### config.mk
export PLATFORM = ihp-sg13g2
export DESIGN_NAME = msm_bucket_fifo_flat
export DESIGN_NICKNAME = d
export VERILOG_FILES = /design/src/rtl/msm_bucket_fifo_if.sv /design/src/rtl/msm_bucket_fifo.sv /design/src/flat_wrapper.sv
export SDC_FILE = /design/constraint.sdc
export NUM_CORES = 2
export LEC_CHECK = 0
export BUFFER_PORTS_ARGS = -buffer_cell sg13g2_buf_2
export CAP_MARGIN = 5
export CORE_ASPECT_RATIO = 0.9
export CORE_MARGIN = 30
export CORE_UTILIZATION = 60
export DETAILED_ROUTE_END_ITERATION = 6
export GPL_ROUTABILITY_DRIVEN = 0
export PLACE_DENSITY = 0.81
export SLEW_MARGIN = 20
export SYNTH_ARGS = -nofsm -noshare
export SYNTH_HDL_FRONTEND = slang
export SYNTH_SLANG_ARGS = --single-unit
### constraint.sdc
create_clock -name clk -period 6.05 [get_ports clk]
set_input_delay 0.9075 -clock clk [delete_from_list [all_inputs] [get_ports clk]]
set_output_delay 0.9075 -clock clk [all_outputs]
set_load 0.02 [all_outputs]
### src/rtl/msm_bucket_fifo_if.sv
// Bundle between the point scheduler, the bucket FIFO and the EC point adder.
// master = scheduler/adder side, slave = the FIFO itself.
interface msm_bucket_fifo_if #(
  parameter int DATA_WIDTH  = 180,
  parameter int INDEX_WIDTH = 4,
  parameter int DEPTH       = 15
);
  localparam int CNT_W = $clog2(DEPTH + 1);

  logic                   clear;
  logic                   we;
  logic [DATA_WIDTH-1:0]  pin;
  logic [INDEX_WIDTH-1:0] index_in;
  logic                   re;
  logic [DATA_WIDTH-1:0]  pout;
  logic [INDEX_WIDTH-1:0] index_out;
  logic                   out_valid;
  logic                   full;
  logic                   empty;
  logic                   almost_full;
  logic                   almost_empty;
  logic [CNT_W-1:0]       level;
  logic                   overflow;
  logic                   underflow;

  modport master (
    output clear, we, pin, index_in, re,
    input  pout, index_out, out_valid, full, empty,
           almost_full, almost_empty, level, overflow, underflow
  );

  modport slave (
    input  clear, we, pin, index_in, re,
    output pout, index_out, out_valid, full, empty,
           almost_full, almost_empty, level, overflow, underflow
  );
endinterface

### src/rtl/msm_bucket_fifo.sv
// Point/bucket-index FIFO for MSM bucket accumulation. Holds {index, point pair}
// while the target bucket is busy. Any DEPTH >= 2, optional first-word-fall-through,
// programmable almost flags, sticky overflow/underflow and a synchronous flush.
module msm_bucket_fifo #(
  parameter int PW          = 30,
  parameter int DATA_WIDTH  = 6 * PW,
  parameter int INDEX_WIDTH = 4,
  parameter int DEPTH       = 15,
  parameter bit FWFT        = 1'b0,
  parameter int AF_LEVEL    = DEPTH - 2,
  parameter int AE_LEVEL    = 2
) (
  input  logic             clk,
  input  logic             rst,
  msm_bucket_fifo_if.slave bus
);
  localparam int PTR_W = (DEPTH > 1) ? $clog2(DEPTH) : 1;
  localparam int CNT_W = $clog2(DEPTH + 1);
  localparam int ENT_W = INDEX_WIDTH + DATA_WIDTH;

  // Pointers wrap at DEPTH-1 explicitly, so non-power-of-2 depths work.
  localparam logic [PTR_W-1:0] LAST_PTR = PTR_W'(DEPTH - 1);
  localparam logic [CNT_W-1:0] FULL_LVL = CNT_W'(DEPTH);

  // Entry storage; deliberately not reset, pointers/level define validity.
  logic [ENT_W-1:0] mem_q [DEPTH];

  logic [PTR_W-1:0] wr_ptr_q, wr_ptr_d;
  logic [PTR_W-1:0] rd_ptr_q, rd_ptr_d;
  logic [CNT_W-1:0] level_q, level_d;
  logic             ovf_q, ovf_d;
  logic             udf_q, udf_d;
  logic [ENT_W-1:0] dout_q, dout_d;
  logic             vld_q, vld_d;

  logic             full_w, empty_w;
  logic             rd_ok, wr_ok;
  logic [ENT_W-1:0] head;

  function automatic logic [PTR_W-1:0] ptr_inc(input logic [PTR_W-1:0] p);
    return (p == LAST_PTR) ? '0 : p + PTR_W'(1);
  endfunction

  assign full_w  = (level_q == FULL_LVL);
  assign empty_w = (level_q == '0);
  assign rd_ok   = bus.re & ~empty_w;
  // A pop in the same cycle frees a slot, so a write at full is still taken.
  assign wr_ok   = bus.we & (~full_w | rd_ok);
  assign head    = mem_q[rd_ptr_q];

  // Next-state: pointers, occupancy, sticky errors and the registered read port.
  always_comb begin
    wr_ptr_d = wr_ptr_q;
    rd_ptr_d = rd_ptr_q;
    level_d  = level_q;
    ovf_d    = ovf_q;
    udf_d    = udf_q;
    dout_d   = dout_q;
    vld_d    = 1'b0;
    if (bus.clear) begin
      // Flush wins over same-cycle requests; they are dropped without error.
      wr_ptr_d = '0;
      rd_ptr_d = '0;
      level_d  = '0;
      ovf_d    = 1'b0;
      udf_d    = 1'b0;
      dout_d   = '0;
    end else begin
      if (wr_ok) wr_ptr_d = ptr_inc(wr_ptr_q);
      if (rd_ok) begin
        rd_ptr_d = ptr_inc(rd_ptr_q);
        dout_d   = head;
        vld_d    = 1'b1;
      end
      if (wr_ok && !rd_ok)      level_d = level_q + CNT_W'(1);
      else if (rd_ok && !wr_ok) level_d = level_q - CNT_W'(1);
      if (bus.we && !wr_ok) ovf_d = 1'b1;
      if (bus.re && empty_w) udf_d = 1'b1;
    end
  end

  // State registers; async reset returns an all-zero output, i.e. "no bucket".
  always_ff @(posedge clk or posedge rst) begin
    if (rst) begin
      wr_ptr_q <= '0;
      rd_ptr_q <= '0;
      level_q  <= '0;
      ovf_q    <= 1'b0;
      udf_q    <= 1'b0;
      dout_q   <= '0;
      vld_q    <= 1'b0;
    end else begin
      wr_ptr_q <= wr_ptr_d;
      rd_ptr_q <= rd_ptr_d;
      level_q  <= level_d;
      ovf_q    <= ovf_d;
      udf_q    <= udf_d;
      dout_q   <= dout_d;
      vld_q    <= vld_d;
    end
  end

  // Storage write; a flush drops the same-cycle write.
  always_ff @(posedge clk) begin
    if (wr_ok && !bus.clear) mem_q[wr_ptr_q] <= {bus.index_in, bus.pin};
  end

  // FWFT exposes the head entry directly; otherwise the one-cycle read register.
  assign bus.pout      = FWFT ? head[DATA_WIDTH-1:0]     : dout_q[DATA_WIDTH-1:0];
  assign bus.index_out = FWFT ? head[ENT_W-1:DATA_WIDTH] : dout_q[ENT_W-1:DATA_WIDTH];
  assign bus.out_valid = FWFT ? ~empty_w : vld_q;

  assign bus.full         = full_w;
  assign bus.empty        = empty_w;
  assign bus.almost_full  = (int'(level_q) >= AF_LEVEL);
  assign bus.almost_empty = (int'(level_q) <= AE_LEVEL);
  assign bus.level        = level_q;
  assign bus.overflow     = ovf_q;
  assign bus.underflow    = udf_q;
endmodule

### src/flat_wrapper.sv
// flat-port wrapper written by rule: the top's interface ports become plain ports
module msm_bucket_fifo_flat 
#(
  parameter int PW          = 30,
  parameter int DATA_WIDTH  = 6 * PW,
  parameter int INDEX_WIDTH = 4,
  parameter int DEPTH       = 15,
  parameter bit FWFT        = 1'b0,
  parameter int AF_LEVEL    = DEPTH - 2,
  parameter int AE_LEVEL    = 2
)
  (clk, rst, bus_clear, bus_we, bus_pin, bus_index_in, bus_re, bus_pout, bus_index_out, bus_out_valid, bus_full, bus_empty, bus_almost_full, bus_almost_empty, bus_level, bus_overflow, bus_underflow);
  msm_bucket_fifo_if #(.DATA_WIDTH(DATA_WIDTH), .INDEX_WIDTH(INDEX_WIDTH), .DEPTH(DEPTH)) bus_i ();
  input  logic clk;
  input  logic rst;
  input wire logic [$bits(bus_i.clear)-1:0] bus_clear;
  input wire logic [$bits(bus_i.we)-1:0] bus_we;
  input wire logic [$bits(bus_i.pin)-1:0] bus_pin;
  input wire logic [$bits(bus_i.index_in)-1:0] bus_index_in;
  input wire logic [$bits(bus_i.re)-1:0] bus_re;
  output wire logic [$bits(bus_i.pout)-1:0] bus_pout;
  output wire logic [$bits(bus_i.index_out)-1:0] bus_index_out;
  output wire logic [$bits(bus_i.out_valid)-1:0] bus_out_valid;
  output wire logic [$bits(bus_i.full)-1:0] bus_full;
  output wire logic [$bits(bus_i.empty)-1:0] bus_empty;
  output wire logic [$bits(bus_i.almost_full)-1:0] bus_almost_full;
  output wire logic [$bits(bus_i.almost_empty)-1:0] bus_almost_empty;
  output wire logic [$bits(bus_i.level)-1:0] bus_level;
  output wire logic [$bits(bus_i.overflow)-1:0] bus_overflow;
  output wire logic [$bits(bus_i.underflow)-1:0] bus_underflow;
  assign bus_i.clear = bus_clear;
  assign bus_i.we = bus_we;
  assign bus_i.pin = bus_pin;
  assign bus_i.index_in = bus_index_in;
  assign bus_i.re = bus_re;
  assign bus_pout = bus_i.pout;
  assign bus_index_out = bus_i.index_out;
  assign bus_out_valid = bus_i.out_valid;
  assign bus_full = bus_i.full;
  assign bus_empty = bus_i.empty;
  assign bus_almost_full = bus_i.almost_full;
  assign bus_almost_empty = bus_i.almost_empty;
  assign bus_level = bus_i.level;
  assign bus_overflow = bus_i.overflow;
  assign bus_underflow = bus_i.underflow;
  msm_bucket_fifo #(.PW(PW), .DATA_WIDTH(DATA_WIDTH), .INDEX_WIDTH(INDEX_WIDTH), .DEPTH(DEPTH), .FWFT(FWFT), .AF_LEVEL(AF_LEVEL), .AE_LEVEL(AE_LEVEL)) u_core (.clk(clk), .rst(rst), .bus(bus_i));
endmodule
# == Yosys cells after proc, flatten, opt, wreduce, memory -nomap -nowiden ==
# Memories as Yosys holds them, arrays and structs flattened.
# Index checks and enable logic that the tools add are counted.
# word_totals
register_bits,199
latchBits,0
ramBits,2760
romBits,0
in_bits,189
out_inout_bits,195
memories,1
# classes
addsub,4
n_mul,0
div,0
magnitude_cmp,2
n_eq_ne,3
n_shift,0
muxes,19
bitwise_logic,5
n_reduce_logical,14
# memory_table
name,words,width,read_ports,rd_ports_with_merged_regs,write_ports,line_no,rtl
u_core.mem_q,15,184,1,0,1,msm_bucket_fifo.sv:26,logic [ENT_W-1:0] mem_q [DEPTH];
# op_table
operator,count
$mux W184,2
$mux W4,9
$add A4 B1 Y4 const B,3
$eq A4 B4 Y1 const B,3
$mux W1,8
$reduce_bool A2 Y1,4
$logic_and A1 B1 Y1,5
$ge A4 B4 Y1 const B,1
$le A4 B2 Y1 const B,1
$logic_not A4 Y1,1
$sub A4 B1 Y4 const B,1
$logic_not A1 Y1,3
$reduce_bool A3 Y1,1
$and A1 B1 Y1,2
$not A1 Y1,2
$or A1 B1 Y1,1

# == Logic depth before layout (Yosys ltp) ==
# logic_depth
word_depth,10
depth_mapped,12
mapped_depth_nobuf,5

# == Worst setup path before layout ==
# Ideal clock, no wire load.
# synth_timing
path_kind,input-to-reg
startpoint,input bus_re
endpoint,memory u_core.mem_q[2][100] (netlist bit)
setup_ns,0.122
t_arrival_ns,1.957
path_slack_ns,3.970
path_stages,11
n_path_buf,6
cell_sequence,buf_2 -> inv_2 -> a21oi_2 -> buf_4 -> nand3b_1 -> buf_2 -> nor4_2 -> buf_4 -> buf_8 -> buf_8 -> mux2_1
# synth_between
elab_chain_len,6
# synth_rtl
item,line_no,rtl
from (decl),flat_wrapper.sv:20,input wire logic [$bits(bus_i.re)-1:0] bus_re;
$and A1 B1 Y1,msm_bucket_fifo.sv:46,assign rd_ok = bus.re & ~empty_w;
$or A1 B1 Y1,msm_bucket_fifo.sv:48,assign wr_ok = bus.we & (~full_w | rd_ok);
$and A1 B1 Y1,msm_bucket_fifo.sv:48,
$logic_and A1 B1 Y1,msm_bucket_fifo.sv:105,"if (wr_ok && !bus.clear) mem_q[wr_ptr_q] <= {bus.index_in, bus.pin};"
$mux W1,msm_bucket_fifo.sv:105,
$mux W1 (implied by the code),msm_bucket_fifo.sv:105,
to (decl),msm_bucket_fifo.sv:26,
# Every way passes these cells.

# == Worst setup path in the final report ==
# layout_timing
startpoint,register u_core.rd_ptr_q[0]
endpoint,register u_core.dout_q[93]
# layout_between
elab_chain_len,3
# layout_rtl
item,line_no,rtl
from (decl),msm_bucket_fifo.sv:29,"logic [PTR_W-1:0] rd_ptr_q, rd_ptr_d;"
from (signal assigned),msm_bucket_fifo.sv:94,rd_ptr_q <= rd_ptr_d;
$mem_v2 Z15 W184,--,
$mux W184,msm_bucket_fifo.sv:70,if (rd_ok) begin
$mux W184,msm_bucket_fifo.sv:60,if (bus.clear) begin
to (signal assigned),msm_bucket_fifo.sv:98,dout_q <= dout_d;
to (decl),msm_bucket_fifo.sv:33,"logic [ENT_W-1:0] dout_q, dout_d;"
# Every way passes these cells. The select of a mux whose other input is x is not followed.
# A chain may end at the register's enable or synchronous reset.

==> tab_implementation.tex <==
\begin{tabular}{lr}
\hline
Metric & Value \\
\hline
\multicolumn{2}{l}{\textbf{Run status}} \\
Result of the run & complete, but fails checks \\
Failing checks & fanout limit \\
\multicolumn{2}{l}{\textbf{Min path}} \\
Min-Delay Startpoint & u\_core.bus.underflow \\
Cell count of the worst hold path & 2 \\
Hold Path Sink & u\_core.bus.underflow \\
Kind of path behind the tightest hold check & reg -> reg \\
\multicolumn{2}{l}{\textbf{Timing}} \\
Max-slew violations & 0 \\
Slack of the critical path & 2750 ps \\
Minimum clock period after layout & between 3000 and 4000 ps \\
Final worst clock skew & 14.2 ps \\
Pin slew with the least headroom to its limit & 772 ps \\
Max Fclk & around 300 MHz \\
Setup-failing EPs final & 0 \\
Total negative slack for setup checks & 0 ps \\
Max-fanout violation count & 1 \\
Final Hold Violating Endpoints & 0 \\
Unrepaired setup endpoints after global routing & false \\
Relative max-transition margin & 69.2\% \\
Period utilization & 54.6\% \\
\multicolumn{2}{l}{\textbf{Synth}} \\
Cell area after synthesis & 245000 sq um \\
Top area cells in the synthesized netlist & dfrbpq\_1, mux2\_1, mux4\_1, a221oi\_1, buf\_1 \\
Average instance area after synthesis & $\sim$26 sq um \\
Fraction of synthesized cell area taken by the top area cell type & roughly 59\% \\
Number of different library cells in the post-synthesis netlist & 31 \\
Number of synthesis warnings & 1 \\
Cell taking the most area after synthesis & dfrbpq\_1 \\
Share of synthesized area occupied by flip-flops and latches & 59.1\% \\
Register bit total from synthesis & 2959 \\
Post-synthesis cell count & 9543 \\
\multicolumn{2}{l}{\textbf{Placement}} \\
Count of buffers from port buffering & 383 \\
Pre-CTS worst setup slack & 2260 ps \\
Area after DPL & 266000 sq um \\
HPWL after detailed placement & 368000 microns \\
\multicolumn{2}{l}{\textbf{Clock network}} \\
Number of gates given a new drive strength after cts & 0 \\
Largest buffer count on any clock path & 4 \\
Clock-pin transition on the worst setup and hold timing paths & 20 ps \\
CTS tree & done \\
Post-CTS setup buffer count & 0 \\
H-tree Lvls & 6 \\
Number of clock sinks seen by CTS & $\sim$3000 \\
Clk root buf & buf\_16 \\
Inserted Clock Buffers & roughly 450 \\
Later-pin clock latency in the skew report & between 400 and 500 ps \\
Number of hold buffers added after CTS & 0 \\
\multicolumn{2}{l}{\textbf{Detailed routing}} \\
Total DRC errors in the routed layout & 0 \\
Wire length on Metal4 & 12700 microns \\
Wire length after detailed routing & slightly below 500000 microns \\
Detailed Route Iter0 Violations & 4706 \\
Uppermost layer routed & Metal5 \\
Post-detailed-route wirelength per cell & 36.7 microns \\
Post-route Metal2 wirelength & 260000 microns \\
Number of vias in the routed layout & 84400 \\
Detailed-routed wire length on Metal3 & between 200000 and 250000 microns \\
Via/cell ratio & 6.34 \\
Number of search-and-repair iterations in the first detailed-routing pass & 7 \\
Remaining antenna violation count & 0 \\
\multicolumn{2}{l}{\textbf{Layout}} \\
Number of nets at the end of the flow & 13500 \\
Area delta synth->final & 17.2\% \\
Final design instance area without fill & 287000 sq um \\
Fraction of final layout cells sized beyond drive strength 1 & 6.82\% \\
\multicolumn{2}{l}{\textbf{Worst setup path}} \\
R2R cell count & 11 \\
Maximum fanout encountered on the critical timing path & 8 \\
Critical path arrival & 3650 ps \\
Launching point of the worst reg2reg path & u\_core.rd\_ptr\_q[0] \\
Cell family with most CP delay & buffers and inverters \\
Cells traversed along the worst timing path & buf\_1 -> buf\_1 -> buf\_1 -> buf\_1 -> buf\_1 -> buf\_1 -> buf\_1 -> buf\_1 -> mux4\_1 -> a22oi\_1 -> a221oi\_1 \\
Crit end category & flop \\
Critical setup path kind & reg -> reg \\
Required time at the endpoint of the critical path & 6390 ps \\
Cell repeated most along the worst path & buf\_1 \\
Stage delay of the slowest cell on the critical path & between 300 and 400 ps \\
Worst reg2reg path endpoint & u\_core.dout\_q[93] \\
Cell with the biggest individual delay on the critical path & buf\_1 \\
Sort of element at the start of the critical path & flop \\
Flop2flop setup slack & 2750 ps \\
Buffer and inverter count on the worst path & 8 \\
\multicolumn{2}{l}{\textbf{Die}} \\
Starting density of the core & 60.2\% \\
Die outline width & 734 microns \\
Number of well taps & 0 \\
Count of boundary I/O pins & between 300 and 400 \\
Floorplan die area & 489000 sq um \\
Number of standard-cell rows in the floorplan & 160 \\
Vertical die dimension & 667 microns \\
Core area & 407000 sq um \\
\multicolumn{2}{l}{\textbf{GRT}} \\
Via count of the first global-routing pass & 90100 \\
Wire length of the first global-routing pass & 722000 microns \\
Combined global-route utilization of all metal layers & 12.4\% \\
Antenna violations before repair & 19 \\
Largest net degree at the start of global routing & 17 \\
GRT overflow & 0 \\
\multicolumn{2}{l}{\textbf{Power and ir drop}} \\
Maximum vdd drop & $\sim$7.5 mV \\
Design Power & between 40 and 50 mW \\
Power density of the placed cells & 170 nW/um\^{}2 \\
Static leakage power & roughly 9600 nW \\
\multicolumn{2}{l}{\textbf{Flow run}} \\
Number of max-capacitance violations reported & 0 \\
\hline
\end{tabular}
==> metal layers <==
metal / track usage (%) / up-vias
Metal4: 0.323 / 44
Metal5: 0.000686 / -
Metal3: 20.2 / 1809
Metal2: 30.1 / 40400
Metal1: - / 42200
==> kinds of logic (layout without fill, tap and decap cells) <==
| group | Yosys count | count (layout) | share of synthesized area, % |
|---|---|---|---|
| XOR/XNOR | 1 | 1 | 0.00592 |
| other | 1 | 2763 | 0.00296 |
| AND/OR/NAND/NOR | 649 | 649 | 2.28 |
| multiplexers | 3323 | 3323 | 27.6 |
| AO/OA/AOI/OAI | 1301 | 1301 | 5.76 |
| flip-flops | 2959 | 2959 | 59.1 |
| buffers and inverters | 1309 | 2327 | 5.26 |
==> synthesized netlist by cell type (all sizes together) <==
master,number
tiehi,1
o21ai,374
buf,1121
a22oi,182
nand4,2
a21o,2
nor3,16
a221oi,364
nand2,197
or2,4
xnor2,1
and2,6
a21oi,379
nor4,6
mux2,2954
mux4,369
nand3,6
nor2b,367
dfrbpq,2959
inv,188
and4,2
nand3b,5
nand2b,10
nor2,28
==> sequential cells by signal, indices dropped and copies added (netlist names) <==
signal / flops
u_core.mem_q: 2760
u_core.dout_q: 184
u_core.bus.level: 4
u_core.rd_ptr_q: 4
u_core.wr_ptr_q: 4
u_core.bus.out_valid: 1
u_core.bus.overflow: 1
u_core.bus.underflow: 1
==> cell type report <==
class                           count  area (sq um)
Clock buffer                      465         21100
Multi-Input combinational cell   5274         87400
Sequential cell                  2959        145000
Timing Repair Buffer             1673         13000
Clock inverter                      1          5.44
Fill cell                       16100        120000
Antenna cell                        3          16.3
Inverter                          188          1030
Tie cell                         2760         20000
==> through the flow <==
| stage | utilization, % | hold WS [ps] | std cells |
|---|---|---|---|
| 2_1_floorplan | - | 297 | 12300 |
| 3_3_place_gp | 65.4 | 273 | 12900 |
| 3_5_place_dp | 65.4 | 274 | 12900 |
| 4_1_cts | 70.6 | 281 | 13300 |
| 5_1_grt | 70.6 | 294 | 13300 |
| 6_report | 70.6 | 278 | 13300 |
==> layout by cell type, fill, tap and decap left out, types with 3 or more instances in the layout <==
| master | synthesis | final |
|---|---|---|
| a21oi_1 | 378 | 378 |
| a221oi_1 | 364 | 364 |
| a22oi_1 | 182 | 182 |
| and2_1 | 6 | 6 |
| antennanp | 0 | 3 |
| buf_1 | 623 | 1241 |
| buf_16 | 0 | 465 |
| buf_2 | 188 | 429 |
| dfrbpq_1 | 2959 | 2959 |
| inv_1 | 186 | 187 |
| mux2_1 | 2954 | 2954 |
| mux4_1 | 369 | 369 |
| nand2_1 | 197 | 197 |
| nand2b_1 | 10 | 10 |
| nand3_1 | 6 | 6 |
| nand3b_1 | 5 | 5 |
| nor2_1 | 28 | 28 |
| nor2b_1 | 367 | 367 |
| nor3_1 | 12 | 12 |
| nor3_2 | 4 | 4 |
| nor4_2 | 4 | 4 |
| o21ai_1 | 374 | 374 |
| or2_1 | 4 | 4 |
| tiehi | 1 | 2760 |
==> how the worst max path moves through the flow <==
stage	start	end	slack, ps	depth (start not counted)
2_1_floorplan	rst	u_core.bus.level[0]	1560	1
3_3_place_gp	bus_re	u_core.mem_q[1][40]	2410	10
3_5_place_dp	bus_re	u_core.mem_q[1][40]	2260	10
4_1_cts	u_core.rd_ptr_q[0]	u_core.dout_q[108]	2780	11
5_1_grt	u_core.rd_ptr_q[0]	u_core.dout_q[123]	2560	11
6_report	u_core.rd_ptr_q[0]	u_core.dout_q[93]	2750	11
==> power breakdown <==
group / internal [mW] / total, mW / switching (mW)
Combinational: 1.60 / 3.03 / 1.43
Clock: 11.2 / 17.0 / 5.80
Sequential: 28.4 / 29.0 / 0.568
==> worst min-delay path, cell delays in order, from the launching register on <==
cell and delay (ps):
dfrbpq_1 170, a21oi_1 40, nor2_1 30
No activity file was read; power rests on OpenSTA's default activity.
